--- config.mk ---
export PLATFORM = ihp-sg13g2
export DESIGN_NAME = add_err_monitor
export DESIGN_NICKNAME = d
export VERILOG_FILES = /design/src/rtl/add_err_monitor.sv
export SDC_FILE = /design/constraint.sdc
export NUM_CORES = 1
export LEC_CHECK = 0
export BUFFER_PORTS_ARGS = -buffer_cell sg13g2_buf_2
export CAP_MARGIN = 20
export CORE_MARGIN = 20
export CORE_UTILIZATION = 40
export CTS_BUF_LIST = sg13g2_buf_8 sg13g2_buf_16
export CTS_CLUSTER_DIAMETER = 80
export DETAILED_ROUTE_END_ITERATION = 8
export PLACE_DENSITY = 0.65
export RECOVER_POWER = 25
export REMOVE_ABC_BUFFERS = 1
export SLEW_MARGIN = 0
export SYNTH_ARGS = -nofsm -noshare
export SYNTH_HDL_FRONTEND = slang
export SYNTH_SLANG_ARGS = --single-unit
--- constraint.sdc ---
create_clock -name clk -period 3.15 [get_ports clk]
set_input_delay 0.63 -clock clk [delete_from_list [all_inputs] [get_ports clk]]
set_output_delay 0.63 -clock clk [all_outputs]
set_load 0.02 [all_outputs]
--- src/rtl/add_err_monitor.sv ---
// add_err_monitor: windowed error metrics for an approximate adder (count, errors, sum/max |err|); define ADD_ERR_MONITOR_SQ_EN to add sum_sq_err
module add_err_monitor #(
  parameter int WIDTH = 8,
  parameter int CNT_W = 16,
  parameter int ACC_W = 32
) (
  input  logic               clk,
  input  logic               rst_n,
  input  logic               start,
  input  logic               clear,
  input  logic [CNT_W-1:0]   cfg_num,
  input  logic               in_valid,
  output logic               in_ready,
  input  logic [WIDTH-1:0]   in_a,
  input  logic [WIDTH-1:0]   in_b,
  input  logic [WIDTH:0]     in_o,
  output logic               busy,
  output logic               done,
  output logic [CNT_W-1:0]   sample_count,
  output logic [CNT_W-1:0]   err_count,
  output logic [ACC_W-1:0]   sum_abs_err,
  output logic [WIDTH:0]     max_err,
  output logic               sat,
  output logic [2*ACC_W-1:0] sum_sq_err
);
  localparam int SA = (ACC_W > WIDTH + 1 ? ACC_W : WIDTH + 1) + 1;
  typedef enum logic [1:0] {IDLE, RUN, DRAIN, DONE} state_t;
  state_t state, state_nx;
  logic [CNT_W-1:0] target, accepted;
  logic v1;
  logic [WIDTH:0] err1, exact, err;
  logic signed [WIDTH+1:0] diff, mag;
  logic [SA-1:0] sa_sum;
  logic accept, last, go, zero, sa_ovf, sq_ovf;
  assign accept = in_valid && in_ready;
  assign last = accept && ((accepted + CNT_W'(1)) == target);
  assign go = start && (state == IDLE || (state == DONE && !clear));
  assign zero = go || (state == DONE && clear);
  assign exact = {1'b0, in_a} + {1'b0, in_b};
  assign diff = $signed({1'b0, in_o}) - $signed({1'b0, exact});
  assign mag = diff[WIDTH+1] ? -diff : diff;
  assign err = mag[WIDTH:0];
  assign sa_sum = SA'(sum_abs_err) + SA'(err1);
  assign sa_ovf = |sa_sum[SA-1:ACC_W];
  always_ff @(posedge clk or negedge rst_n)
    if (!rst_n) state <= IDLE;
    else state <= state_nx;
  always_comb begin
    state_nx = state;
    case (state)
      IDLE:    state_nx = start ? (cfg_num == '0 ? DONE : RUN) : IDLE;
      RUN:     state_nx = last ? DRAIN : RUN;
      DRAIN:   state_nx = v1 ? DRAIN : DONE;
      DONE:    state_nx = clear ? IDLE : start ? (cfg_num == '0 ? DONE : RUN) : DONE;
      default: state_nx = IDLE;
    endcase
  end
  always_comb begin
    in_ready = state == RUN;
    busy = state == RUN || state == DRAIN;
    done = state == DONE;
  end
  always_ff @(posedge clk or negedge rst_n)
    if (!rst_n) begin
      target <= '0;
      accepted <= '0;
      v1 <= 1'b0;
      err1 <= '0;
    end else begin
      v1 <= accept;
      if (accept) begin
        err1 <= err;
        accepted <= accepted + CNT_W'(1);
      end
      if (go) begin
        target <= cfg_num;
        accepted <= '0;
      end
    end
  always_ff @(posedge clk or negedge rst_n)
    if (!rst_n) begin
      sample_count <= '0;
      err_count <= '0;
      sum_abs_err <= '0;
      max_err <= '0;
      sat <= 1'b0;
    end else if (zero) begin
      sample_count <= '0;
      err_count <= '0;
      sum_abs_err <= '0;
      max_err <= '0;
      sat <= 1'b0;
    end else if (v1) begin
      sample_count <= sample_count + CNT_W'(1);
      err_count <= err_count + CNT_W'(err1 != '0);
      sum_abs_err <= sa_ovf ? '1 : sa_sum[ACC_W-1:0];
      max_err <= err1 > max_err ? err1 : max_err;
      sat <= sat | sa_ovf | sq_ovf;
    end
`ifdef ADD_ERR_MONITOR_SQ_EN
  localparam int SQ = (2*ACC_W > 2*WIDTH + 2 ? 2*ACC_W : 2*WIDTH + 2) + 1;
  logic [2*WIDTH+1:0] sq;
  logic [SQ-1:0] sq_sum;
  assign sq = {{(WIDTH+1){1'b0}}, err1} * {{(WIDTH+1){1'b0}}, err1};
  assign sq_sum = SQ'(sum_sq_err) + SQ'(sq);
  assign sq_ovf = |sq_sum[SQ-1:2*ACC_W];
  always_ff @(posedge clk or negedge rst_n)
    if (!rst_n) sum_sq_err <= '0;
    else if (zero) sum_sq_err <= '0;
    else if (v1) sum_sq_err <= sq_ovf ? '1 : sq_sum[2*ACC_W-1:0];
`else
  assign sq_ovf = 1'b0;
  assign sum_sq_err = '0;
`endif
endmodule
--- ihp-sg13g2_excerpts/config.mk ---
# Excerpt of ihp-sg13g2/config.mk
# The design's config.mk overrides what is set with ?=.
export DONT_USE_CELLS += \
sg13g2_lgcp_1 \
sg13g2_sighold \
sg13g2_slgcp_1 \
sg13g2_dfrbp_2
export MIN_ROUTING_LAYER    ?= Metal2
export MAX_ROUTING_LAYER    ?= Metal5
--- ihp-sg13g2_excerpts/tech.lef ---
# Excerpt of ihp-sg13g2/lef/sg13g2_tech.lef
LAYER Metal2
  TYPE ROUTING ;
  DIRECTION VERTICAL ;
  PITCH 0.48 ;
  WIDTH 0.20 ;
END Metal2
LAYER Metal3
  TYPE ROUTING ;
  DIRECTION HORIZONTAL ;
  PITCH 0.42 ;
  WIDTH 0.20 ;
END Metal3
LAYER Metal4
  TYPE ROUTING ;
  DIRECTION VERTICAL ;
  PITCH 0.48 ;
  WIDTH 0.20 ;
END Metal4
LAYER Metal5
  TYPE ROUTING ;
  DIRECTION HORIZONTAL ;
  PITCH 0.42 ;
  WIDTH 0.20 ;
END Metal5
# Excerpt of ihp-sg13g2/lef/sg13g2_stdcell.lef
SITE CoreSite
  CLASS CORE ;
  SIZE 0.48 BY 3.78 ;
END CoreSite
--- ihp-sg13g2_excerpts/setRC.tcl ---
# Excerpt of ihp-sg13g2/setRC.tcl
# kohm/um and pF/um, for estimates until the routed wires are extracted.
set_layer_rc -layer Metal2 -resistance 2.53519E-03 -capacitance 1.69121E-04
set_layer_rc -layer Metal3 -resistance 1.54329E-03 -capacitance 1.82832E-04
set_layer_rc -layer Metal4 -resistance 6.31424E-04 -capacitance 1.66454E-04
set_layer_rc -layer Metal5 -resistance 6.84051E-04 -capacitance 8.57431E-05
set_wire_rc -signal -resistance 2.07259E-03 -capacitance 1.73072E-04
set_wire_rc -clock -resistance 2.48603E-03 -capacitance 1.44812E-04
--- ihp-sg13g2_excerpts/cells.lib ---
/* An excerpt, not the whole library; the values are those that the flow read. Cells: for some kinds
   of gate, the type with the most instances after synthesis (run 1). It also covers part of the
   worst setup path after synthesis (run 1). Some of that path's arcs have their delay table, in
   full. The other tables are samples, cut to their first index points. Other cells, attributes and
   tables are omitted. */
/* ihp-sg13g2/lib/sg13g2_stdcell_typ_1p20V_25C.lib */
library (sg13g2_stdcell_typ_1p20V_25C) {
  delay_model : table_lookup;
  capacitive_load_unit (1,pf);
  leakage_power_unit : "1pW";
  time_unit : "1ns";
  voltage_unit : "1V";
  input_threshold_pct_fall : 50;
  input_threshold_pct_rise : 50;
  nom_temperature : 25;
  nom_voltage : 1.2;
  output_threshold_pct_fall : 50;
  output_threshold_pct_rise : 50;
  slew_lower_threshold_pct_fall : 20;
  slew_lower_threshold_pct_rise : 20;
  slew_upper_threshold_pct_fall : 80;
  slew_upper_threshold_pct_rise : 80;
  operating_conditions (sg13g2_stdcell_typ_1p20V_25C) {
    process : 1;
    temperature : 25;
    voltage : 1.2;
  }
  lu_table_template (TIMING_DELAY_7x7ds1) {
    variable_1 : input_net_transition;
    variable_2 : total_output_net_capacitance;
  }
  power_lut_template (passive_POWER_7x1ds1) {
    variable_1 : input_transition_time;
  }
  cell (sg13g2_a21oi_2) {
    area : 14.5152;
    pin (Y) {
      direction : "output";
      function : "!((A1*A2)+B1)";
      timing () {
        related_pin : "A1";
        timing_sense : negative_unate;
        timing_type : combinational;
        cell_fall (TIMING_DELAY_7x7ds1) {
          index_1 ("0.0186, 0.0966, 0.174, 0.3294, 0.6408, 1.263, 2.5074");
          index_2 ("0.001, 0.0468, 0.078, 0.1296, 0.216, 0.36, 0.6");
          values ( \
            "0.0360945, 0.133629, 0.197825, 0.303535, 0.480483, 0.774502, 1.26474", \
            "0.0637239, 0.17566, 0.240317, 0.346135, 0.522742, 0.817585, 1.30751", \
            "0.0806653, 0.212489, 0.280869, 0.38807, 0.564745, 0.85905, 1.34941", \
            "0.103948, 0.270867, 0.350547, 0.467041, 0.647822, 0.942339, 1.43191", \
            "0.136403, 0.357858, 0.45845, 0.598073, 0.801582, 1.10925, 1.60085", \
            "0.179835, 0.48178, 0.614215, 0.795996, 1.04603, 1.40259, 1.93011", \
            "0.237309, 0.647697, 0.831107, 1.07427, 1.40553, 1.85557, 2.48591" \
          );
        }
      }
    }
    pin (A1) {
      direction : "input";
      capacitance : 0.00581304;
      rise_capacitance : 0.00575811;
      fall_capacitance : 0.00586796;
    }
    pin (A2) {
      direction : "input";
      capacitance : 0.00608028;
      rise_capacitance : 0.00617136;
      fall_capacitance : 0.0059892;
    }
    pin (B1) {
      direction : "input";
      capacitance : 0.00564011;
      rise_capacitance : 0.00578165;
      fall_capacitance : 0.00549856;
    }
  }
  cell (sg13g2_buf_1) {
    area : 7.2576;
    cell_leakage_power : 110.317;
    pin (X) {
      direction : "output";
      function : "A";
    }
    pin (A) {
      direction : "input";
      capacitance : 0.00226339;
      rise_capacitance : 0.00229273;
      fall_capacitance : 0.00223405;
    }
  }
  cell (sg13g2_dfrbpq_1) {
    area : 48.9888;
    cell_leakage_power : 510.516;
    pin (Q) {
      direction : "output";
      function : "IQ";
    }
    pin (CLK) {
      direction : "input";
      capacitance : 0.00276968;
      rise_capacitance : 0.00296935;
      fall_capacitance : 0.00253673;
      internal_power () {
        rise_power (passive_POWER_7x1ds1) {
          index_1 ("0.0186, 0.0966, 0.174");
          values ( \
            "0.0110468, 0.0106605, 0.0106869" \
          );
        }
      }
    }
    pin (D) {
      direction : "input";
      capacitance : 0.00141962;
      rise_capacitance : 0.00140953;
      fall_capacitance : 0.00142972;
    }
    pin (RESET_B) {
      direction : "input";
      capacitance : 0.00508666;
      rise_capacitance : 0.00509659;
      fall_capacitance : 0.00507838;
    }
    ff (IQ,IQN) {
      clear : "RESET_B'";
      clocked_on : "CLK";
      next_state : "D";
    }
  }
  cell (sg13g2_nor2_1) {
    area : 7.2576;
    cell_leakage_power : 82.9235;
    pin (Y) {
      direction : "output";
      function : "!(A+B)";
    }
    pin (A) {
      direction : "input";
      capacitance : 0.00304068;
      rise_capacitance : 0.00301218;
      fall_capacitance : 0.00306918;
    }
    pin (B) {
      direction : "input";
      capacitance : 0.00291906;
      rise_capacitance : 0.00299277;
      fall_capacitance : 0.00284534;
    }
  }
  cell (sg13g2_nor2b_2) {
    area : 12.7008;
    pin (Y) {
      direction : "output";
      function : "!(A+!B_N)";
      timing () {
        related_pin : "B_N";
        timing_sense : positive_unate;
        timing_type : combinational;
        cell_fall (TIMING_DELAY_7x7ds1) {
          index_1 ("0.0186, 0.0966, 0.174, 0.3294, 0.6408, 1.263, 2.5074");
          index_2 ("0.001, 0.0468, 0.078, 0.1296, 0.216, 0.36, 0.6");
          values ( \
            "0.0700496, 0.129777, 0.165906, 0.225027, 0.323606, 0.48757, 0.760409", \
            "0.10684, 0.167617, 0.203814, 0.262942, 0.361491, 0.525297, 0.798196", \
            "0.131482, 0.193655, 0.229943, 0.288948, 0.387458, 0.551188, 0.823979", \
            "0.167015, 0.232196, 0.268586, 0.327501, 0.425947, 0.58955, 0.86224", \
            "0.215332, 0.287361, 0.323522, 0.382323, 0.480558, 0.643812, 0.916196", \
            "0.274089, 0.357559, 0.395418, 0.454866, 0.552959, 0.715062, 0.986886", \
            "0.34411, 0.448151, 0.490401, 0.55192, 0.649445, 0.813403, 1.08365" \
          );
        }
      }
    }
    pin (A) {
      direction : "input";
      capacitance : 0.00567165;
      rise_capacitance : 0.00582798;
      fall_capacitance : 0.00551533;
    }
    pin (B_N) {
      direction : "input";
      capacitance : 0.00268047;
      rise_capacitance : 0.00272502;
      fall_capacitance : 0.00263592;
    }
  }
  cell (sg13g2_o21ai_1) {
    area : 9.072;
    cell_leakage_power : 126.64;
    pin (Y) {
      direction : "output";
      function : "!((A1+A2)*B1)";
      timing () {
        related_pin : "A2";
        timing_sense : negative_unate;
        timing_type : combinational;
        cell_rise (TIMING_DELAY_7x7ds1) {
          index_1 ("0.0186, 0.0966, 0.174, 0.3294, 0.6408, 1.263, 2.5074");
          index_2 ("0.001, 0.0234, 0.039, 0.0648, 0.108, 0.18, 0.3");
          values ( \
            "0.0584838, 0.216364, 0.323736, 0.501108, 0.797254, 1.29094, 2.11355", \
            "0.0878974, 0.251992, 0.359716, 0.537206, 0.834034, 1.32767, 2.1505", \
            "0.108542, 0.286795, 0.394957, 0.572486, 0.869307, 1.3633, 2.186", \
            "0.138326, 0.351492, 0.466028, 0.646014, 0.942668, 1.43697, 2.25916", \
            "0.182284, 0.454787, 0.590403, 0.787454, 1.09313, 1.58775, 2.4096", \
            "0.246029, 0.602823, 0.773941, 1.01491, 1.36082, 1.8818, 2.7062", \
            "0.341258, 0.812032, 1.03885, 1.34698, 1.78162, 2.39048, 3.28783" \
          );
        }
      }
    }
    pin (A1) {
      direction : "input";
      capacitance : 0.00337155;
      rise_capacitance : 0.00346418;
      fall_capacitance : 0.00327892;
    }
    pin (A2) {
      direction : "input";
      capacitance : 0.0033406;
      rise_capacitance : 0.00352754;
      fall_capacitance : 0.00315366;
    }
    pin (B1) {
      direction : "input";
      capacitance : 0.00320963;
      rise_capacitance : 0.00329962;
      fall_capacitance : 0.00311964;
    }
  }
  cell (sg13g2_xnor2_1) {
    area : 14.5152;
    cell_leakage_power : 194.767;
    pin (Y) {
      direction : "output";
      function : "!(A^B)";
    }
    pin (A) {
      direction : "input";
      capacitance : 0.00562179;
      rise_capacitance : 0.00565498;
      fall_capacitance : 0.0055886;
    }
    pin (B) {
      direction : "input";
      capacitance : 0.00508831;
      rise_capacitance : 0.00510961;
      fall_capacitance : 0.00506701;
    }
  }
}
# Use of the excerpt's cells after synthesis (run 1)
# synth_cells_by_type
cell_type	count	area_um2
dfrbpq_1	118	5780.7
buf_1	100	725.8
nor2_1	88	638.7
o21ai_1	82	743.9
xnor2_1	71	1030.6
a21oi_2	4	58.1
nor2b_2	2	25.4
other types (32)	434	4572.0
total	899	13575.0

# Slew, load and delay along the worst setup path after synthesis (run 1)
# OpenSTA, ideal clock, no wires.
# synth_launch
path_type	input to register
input_arrival_ns	0.6300
# synth_arcs
cell_type	arc	edge_in_out	input_transition_ns	output_load_pF	cell_delay_ns	t_out_ns
nor2b_2	B_N -> Y	fall -> fall	0.0000	0.0151	0.0796	0.7096
o21ai_1	A2 -> Y	fall -> rise	0.0406	0.0127	0.1500	0.8597
a21oi_2	A1 -> Y	rise -> fall	0.1609	0.0227	0.1386	0.9983
a21oi_2	A1 -> Y	fall -> rise	0.1048	0.0093	0.0951	1.0934
nand4_1	D -> Y	rise -> fall	0.0700	0.0109	0.1798	1.2732
a22oi_1	A1 -> Y	fall -> rise	0.1710	0.0039	0.1168	1.3900
buf_4	A -> X	rise -> rise	0.0806	0.0184	0.1184	1.5084
a221oi_1	B2 -> Y	rise -> fall	0.0380	0.0059	0.0783	1.5867
a21oi_1	A2 -> Y	fall -> rise	0.0996	0.0141	0.1639	1.7506
a21o_1	B1 -> X	rise -> rise	0.1458	0.0039	0.1093	1.8599
buf_4	A -> X	rise -> rise	0.0340	0.0166	0.0919	1.9518
mux2_1	S -> X	rise -> fall	0.0345	0.0052	0.1578	2.1096
or3_1	C -> X	fall -> fall	0.0420	0.0029	0.1276	2.2372
nand4_1	B -> Y	fall -> rise	0.0342	0.0014	0.0382	2.2754
# synth_path_end
arrival_time_ns	2.2754
t_required_ns	3.0281
path_slack_ns	0.7527

==> metrics, run 1 <==
CP required=3.38 ns; root buffer cell=buf_8; post_cts resized=0; Max Cap Viol=0; largest net degree at the start of global routing=17; Post CTS Setup Buffer Count=0; die area=50300 µm²; P&R area growth vs syn=18.6%; # DRC=0; crit path launch=err1[0]$_DFFE_PN0P_; Tightest Hold Check Type=flip-flop to flip-flop; status=finished with violations; Avg Vias per Cell=5.65; design area=16100 µm²; Worst R2R Setup Slack=0.69 ns; Syn. warnings=1; Synth top cells by count=dfrbpq_1, buf_1, nor2_1, o21ai_1, xnor2_1; Setup CP Type=flip-flop to flip-flop; htree depth=5; Inserted Clock Buffers=49; Clock Latency Late Sink=0.38 ns; crit-path max FO=8; antenna viol nets, final=0; Iter 0 DRT Violations=202; Pwr Total=6260 µW; ys flop type=dfrbpq_1; DR WL/cell=24.0 µm; Final Critical Period=2.46 ns; initial core utilization=40.7%; GRT Total Usage=6.87%; CTS tree=built; count leader, synth=dfrbpq_1; Core Area=33400 µm²; number of diodes=0; via count=6072; cell area after synthesis=13600 µm²; initial antenna violation count=0; unrepaired setup endpoints after global routing=no; Peak VDD IR=6.25 mV; CP arrival=2.70 ns; Psw=1590 µW; pwr dens=389 nW/µm²; Netlist cell types=39; CTS max path bufs=3; nets@finish=1112; Slew @ Worst Pin=0.476 ns; vias in the first global route=6301; I/O Buffers=122; startpoint types=flip-flop; Gate power share=22.0%; final wirelength=25800 µm; IO Count=187; register area share after synthesis=42.6%; Fin. Hold Viols=0; syn_area_per_cell=15.1 µm²; top cells by area, synth=dfrbpq_1, xnor2_1, o21ai_1; Clk pwr share=33.7%; # rows=48; Worst-path clk slew=0.02 ns; leakage power=1.18 µW; Area after DPL=14500 µm²; Mapped Cells=899; first-pass GRT wire length=40600 µm; RePlAce Congestion=0.600; Filler cells=1921; sw frac=25.4%; final worst-path cycle share=78.2%; Sum Neg Setup Slack=0 ns; Peak Freq=0.406 GHz; max-fanout violation count=1; min-delay src=sat$_DFFE_PN0P_; Flop pwr share=44.3%; RR Startpoint=err1[0]$_DFFE_PN0P_; number of well taps=0; crit path capture type=flip-flop; Yosys top cell by area=dfrbpq_1; post-DP HPWL=20400 µm; Die Y-Extent=224 µm; # clock sinks=118; final setup fails=0; hold_buf cts=0; grt ovf=0; share of the synthesized area in the top cell type=42.6%; failing checks=max-fanout violations; Power Internal=4660 µW; Die W=224 µm; skew final=0.0237 ns; Pins Over Slew Limit=0; Synth Register Bits=118; slew margin rel.=81.0%; share of cells above drive strength 1=17.1%; DRT Pass-1 Iters=4
## routing by layer
metal   global-route usage (%)  up-vias  share of wire [%]  routed length, µm
Metal1                       -     3318                  -                  -
Metal2                    15.5     2705                 49              12700
Metal3                    12.2       49                 50              12800
Metal4                       0        0               0.90                233
Metal5                       0        -                  0                  0
## path summary, 6_finish.rpt
check / endpoint / cells after the start
max: sum_abs_err[16]$_DFFE_PN0P_ / 13
min: sat$_DFFE_PN0P_ / 2
max reg2reg: sum_abs_err[16]$_DFFE_PN0P_ / 13
min reg2reg: sat$_DFFE_PN0P_ / 2
max in group asynchronous: target[2]$_DFFE_PN0P_ / 4
min in group asynchronous: sum_abs_err[14]$_DFFE_PN0P_ / 1
## through the flow
step | cells | util (%) | hold slack (ns) | worst slack, ns
2_1_floorplan | 845 | - | 0.283 | 0.248
3_3_place_gp | 1015 | 43.6 | 0.292 | 0.447
3_5_place_dp | 1015 | 43.6 | 0.296 | 0.358
4_1_cts | 1074 | 48.3 | 0.304 | 0.692
5_1_grt | 1074 | 48.3 | 0.328 | 0.411
6_report | 1074 | 48.3 | 0.299 | 0.686
## cell families after synthesis
kind of cell / synth area share [%]
compound gates: 11.4
xor+xnor: 11.7
buf+inv: 8.37
flops: 42.6
mux: 4.84
other cells: 0.0535
simple gates: 21.1
## critical path, stage by stage, from the launching register on
cell and delay (ns):
dfrbpq_1 0.27, a21o_1 0.16, a221oi_1 0.12, o21ai_1 0.13, o21ai_1 0.10, a21oi_1 0.15
a21oi_1 0.13, o21ai_1 0.14, a221oi_1 0.17, nor4_2 0.28, nand2_1 0.25, buf_1 0.19
buf_1 0.18, o21ai_1 0.07
## registers in the layout (all words and copies together) (netlist names), 2 cells and up
name          count
err1              9
target           16
err_count        16
sum_abs_err      32
sample_count     16
max_err           9
accepted         16
state             2
## power by group through the flow
stage          clock network [µW]  registers (µW)  logic, µW
3_3_place_gp                    0            2790       1360
6_report                     2110            2770       1370
4_1_cts                      2130            2780       1380
5_1_grt                      2230            2820       1510
3_5_place_dp                    0            2790       1380
2_1_floorplan                   0            2890        795
## area by class of cell
type	count	area, µm²	area share (%)
multi-input combinational	628	6650	41.3
sequential	118	5780	35.9
clock buffer	49	1500	9.34
timing repair buffer	170	1450	9.03
tie	64	464	2.89
inverter	35	191	1.18
clock inverter	10	54.4	0.338
## cell usage in the layout, fill, tap and decap left out, drive strengths merged, types with 13 or more instances in the layout
cell type / netlist / routed
a21o: 13 / 13
a21oi: 49 / 49
and2: 15 / 15
and3: 14 / 14
buf: 117 / 219
dfrbpq: 118 / 118
inv: 35 / 45
mux2: 36 / 36
nand2: 69 / 69
nand2b: 18 / 18
nand3: 28 / 28
nand4: 13 / 13
nor2: 89 / 89
nor2b: 23 / 23
nor3: 23 / 23
o21ai: 82 / 82
tielo: 1 / 64
xnor2: 71 / 71
xor2: 38 / 38
No activity file was read; power rests on OpenSTA's default activity.
==> inputs of run 2 (changes only) <==
PLACE_DENSITY = 0.67   (was 0.65)
clock period = 2.15 ns   (was 3.15 ns; I/O delays follow)
==> metrics, run 2 (same netlist as run 1, synthesis figures left out) <==
status=finished with violations; failing checks=max-fanout violations; CTS tree=built; startpoint types=flip-flop; pre-CTS setup slack=-0.185 ns; min-delay src=cfg_num[3]; CTS max path bufs=3; most frequent cells in the layout=buf_2, dfrbpq_1, buf_1; Die Y-Extent=224 µm; Sum Neg Setup Slack=0 ns; Die W=224 µm; root buffer cell=buf_8; Reg2Reg Depth=13; initial antenna violation count=0; commonest non-fill, non-tap cell in the layout=buf_2; DR WL/cell=23.7 µm; Core Area=33400 µm²; skew final=0.0131 ns; Iter 0 DRT Violations=255; Pins Over Slew Limit=0; Clock Latency Late Sink=0.37 ns; Largest register FFs=32; # clock sinks=118; number of diodes=0; Flop pwr share=43.5%; final setup fails=0; number of well taps=0; hold depth=2; Hold Path End=target[3]$_DFFE_PN0P_; via count=6311; Gate power share=23.2%; Setup CP Type=flip-flop to flip-flop; pwr dens=558 nW/µm²; final wirelength=27100 µm; Slew @ Worst Pin=0.319 ns; Fin. Hold Viols=0; leakage power=1.14 µW; htree depth=5; Tightest Hold Check Type=input pin to flip-flop; Inserted Clock Buffers=49; # DRC=0; # rows=48; Filler cells=1973; Avg Vias per Cell=5.51; RePlAce Congestion=0.596; die area=50300 µm²; DRT Pass-1 Iters=4; Peak VDD IR=12.6 mV; critical path's slowest cell=nor4_2; Hold WS=0.263 ns; first-pass GRT wire length=42900 µm; crit-path cells=a21o_1 -> a221oi_1 -> nor3_1 -> o21ai_1 -> a21oi_2 -> a21oi_1 -> o21ai_1 -> a221oi_1 -> buf_2 -> or2_1 -> nor4_2 -> and4_1 -> nor3_1; final worst-path cycle share=94.7%; Psw=2380 µW; largest register by flop count=sum_abs_err; crit path capture type=flip-flop; Clk pwr share=33.3%; Worst-path clk slew=0.02 ns; Pwr Total=9280 µW; vias in the first global route=6622; grt ovf=0; slew margin rel.=87.3%; share of cells above drive strength 1=16.9%; IO Count=187; Power Internal=6910 µW; Critical Path Max Stage Delay=0.24 ns; Worst R2R Setup Slack=0.11 ns; hold_buf cts=0; Util after Layout=49.9%; reg2reg end=sum_abs_err[30]$_DFFE_PN0P_; Final Critical Period=2.04 ns; sw frac=25.6%; post-DP HPWL=21300 µm; P&R area growth vs syn=22.5%; CP arrival=2.28 ns; nets@finish=1183; GRT Total Usage=7.21%; Peak Freq=0.491 GHz; PnR worst setup slack=0.115 ns; initial core utilization=40.7%; Max Cap Viol=0; RR Startpoint=err1[0]$_DFFE_PN0P_; crit-path max FO=6; I/O Buffers=122; max-fanout violation count=1; largest net degree at the start of global routing=17; antenna viol nets, final=0; CP required=2.40 ns
[run 2: final cells by class]
class / instances / area [µm²] / area share, %
multi-input cells: 628 / 6660 / 40.0
flip-flops and latches: 118 / 5780 / 34.7
tie cells: 64 / 464 / 2.79
inverters: 35 / 192 / 1.16
repair buffers: 241 / 1980 / 11.9
clock buffers: 49 / 1500 / 9.04
clock inverters: 10 / 54.4 / 0.327
[run 2: critical path: cells and delay by family (launching register included)]
family | cells | cell delay [ns]
flip-flops | 1 | 0.23
AND/OR/NAND/NOR | 5 | 0.76
AO/OA/AOI/OAI | 7 | 0.84
buffers and inverters | 1 | 0.11
[run 2: timing repair]
| item | CTS | global route |
|---|---|---|
| pin swaps | 0 | 16 |
| resized for setup | 1 | 5 |
| hold endpoints to repair | 0 | 0 |
| endpoints found under the setup margin | 8 | 35 |
| setup buffers | 0 | 13 |
[run 2: layer usage]
layer	up-vias	track usage (%)	routed length [µm]
Metal3	57	12.3	12800
Metal2	2786	16.9	14100
Metal4	0	0	253
Metal5	-	0	0
Metal1	3468	-	-
[run 2: worst max-delay path by stage]
stage / start / endpoint / slack (ns) / cells past startpoint
3_5_place_dp: in_b[0] / err1[8]$_DFFE_PN0P_ / -0.18 / 13
5_1_grt: err1[0]$_DFFE_PN0P_ / sum_abs_err[21]$_DFFE_PN0P_ / -0.04 / 15
6_report: err1[0]$_DFFE_PN0P_ / sum_abs_err[30]$_DFFE_PN0P_ / 0.11 / 13
3_3_place_gp: in_b[0] / err1[8]$_DFFE_PN0P_ / -0.17 / 13
2_1_floorplan: clear / sum_abs_err[8]$_DFFE_PN0P_ / -0.55 / 7
4_1_cts: sum_abs_err[0]$_DFFE_PN0P_ / sum_abs_err[16]$_DFFE_PN0P_ / 0.03 / 13
[run 2: metrics by stage]
stage               std cells  area [µm²]
detailed placement       1073       15000
finish                   1145       16600
global route             1145       16600
global placement         1073       15000
CTS                      1132       16500
floorplan                 845       13100
[run 2: power groups by stage]
stage          clock network, µW  registers (µW)  logic, µW
2_1_floorplan                  0            4240       1160
3_3_place_gp                   0            4050       2090
3_5_place_dp                   0            4060       2120
4_1_cts                     3130            4040       2130
5_1_grt                     3260            4100       2380
6_report                    3090            4030       2150
==> inputs of run 3 (changes only) <==
RECOVER_POWER = unset   (was 25)
SLEW_MARGIN = 20   (was 0)
==> metrics, run 3 (same netlist as run 1, synthesis figures left out) <==
RePlAce Congestion=0.596; critical path's slowest cell=nor4_2; CTS max path bufs=3; failing checks=max-fanout violations; Pins Over Slew Limit=0; # clock sinks=118; DR WL/cell=23.7 µm; RR Startpoint=err1[0]$_DFFE_PN0P_; htree depth=5; initial antenna violation count=0; Slew @ Worst Pin=0.318 ns; die area=50300 µm²; CP required=2.40 ns; largest net degree at the start of global routing=17; status=finished with violations; final wirelength=27100 µm; PnR worst setup slack=0.115 ns; Largest register FFs=32; crit-path cells=a21o_1 -> a221oi_1 -> nor3_1 -> o21ai_1 -> a21oi_2 -> a21oi_1 -> o21ai_1 -> a221oi_1 -> buf_2 -> or2_1 -> nor4_2 -> and4_1 -> nor3_1; number of diodes=0; Filler cells=1971; Metal3 WL=12800 µm; number of well taps=0; Die Y-Extent=224 µm; Setup CP Type=flip-flop to flip-flop; # DRC=0; Reg2Reg Depth=13; crit-path max FO=6; pwr dens=558 nW/µm²; most frequent cells in the layout=buf_2, dfrbpq_1, buf_1; Placed Instances=1073; max-fanout violation count=1; Util after Layout=49.9%; Max Cap Viol=0; final setup fails=0; Clock Latency Late Sink=0.37 ns; Tightest Hold Check Type=input pin to flip-flop; Worst-path clk slew=0.02 ns; Iter 0 DRT Violations=256; Core Area=33400 µm²; grt ovf=0; crit path capture type=flip-flop; largest register by flop count=sum_abs_err; post-DP HPWL=21300 µm; share of cells above drive strength 1=17.2%; pre-CTS setup slack=-0.185 ns; startpoint types=flip-flop; Critical Path Max Stage Delay=0.24 ns; final worst-path cycle share=94.7%; reg2reg end=sum_abs_err[30]$_DFFE_PN0P_; root buffer cell=buf_8; Hold Path End=target[3]$_DFFE_PN0P_; nets@finish=1183; Inserted Clock Buffers=49; Die W=224 µm; # rows=48; first-pass GRT wire length=42900 µm; Final Critical Period=2.04 ns; WL Metal2=14100 µm; antenna viol nets, final=0; vias in the first global route=6622; leakage power=1.14 µW; CP arrival=2.28 ns; CTS tree=built; GRT Total Usage=7.21%; min-delay src=cfg_num[3]; P&R area growth vs syn=22.6%; hold depth=2; skew final=0.0130 ns; slew margin rel.=87.3%; via count=6325; commonest non-fill, non-tap cell in the layout=buf_2; DRT Pass-1 Iters=4; Hold WS=0.263 ns; Finished Layout Cells=1145; IO Count=187; initial core utilization=40.7%; Peak VDD IR=12.6 mV; Fin. Hold Viols=0; Worst R2R Setup Slack=0.11 ns; Metal4 Routed Length=265 µm; Peak Freq=0.491 GHz; Sum Neg Setup Slack=0 ns; I/O Buffers=122; Avg Vias per Cell=5.52
==> run 3: critical path: cells and delay by family (launching register included) <==
kind,cells,cell delay [ns]
flip-flops,1,0.23
buffers and inverters,1,0.11
AND/OR/NAND/NOR,5,0.76
AO/OA/AOI/OAI,7,0.84
==> run 3: per-stage QoR <==
stage          total power, µW  cell area, µm²
2_1_floorplan             5400           13100
3_3_place_gp              6140           15000
3_5_place_dp              6180           15000
4_1_cts                   9310           16500
5_1_grt                   9740           16600
6_report                  9280           16600
==> run 3: repair_timing <==
item                       in CTS  in global routing
hold buffers                    0                  0
gates resized for setup         1                  5
pin swaps                       0                 16
setup endpoints to repair       8                 35
setup buffers                   0                 13
==> run 3: how the worst max path moves through the flow <==
stage,from,endpoint,slack [ns]
detailed placement,in_b[0],err1[8]$_DFFE_PN0P_,-0.18
global route,err1[0]$_DFFE_PN0P_,sum_abs_err[21]$_DFFE_PN0P_,-0.04
global placement,in_b[0],err1[8]$_DFFE_PN0P_,-0.17
CTS,sum_abs_err[0]$_DFFE_PN0P_,sum_abs_err[16]$_DFFE_PN0P_,0.03
floorplan,clear,sum_abs_err[8]$_DFFE_PN0P_,-0.55
finish,err1[0]$_DFFE_PN0P_,sum_abs_err[30]$_DFFE_PN0P_,0.11
==> run 3: cell type report <==
type	instances	area, µm²	share of cell area [%]
Inverter	35	192	1.16
Sequential cell	118	5780	34.7
Tie cell	64	464	2.79
Multi-Input combinational cell	628	6660	40.0
Timing Repair Buffer	241	1980	11.9
Clock inverter	10	54.4	0.327
Clock buffer	49	1500	9.04
==> run 3: per-layer routing <==
layer / part of all wire, % / track usage (%) / vias up
Metal4: 0.98 / 0 / 2
Metal1: - / - / 3467
Metal5: 0.011 / 0 / -
Metal2: 52 / 16.9 / 2789
Metal3: 47 / 12.3 / 67
==> run 3: power breakdown <==
part	internal [µW]	switching, µW
Clock	2210	878
Combinational	989	1170
Sequential	3700	330
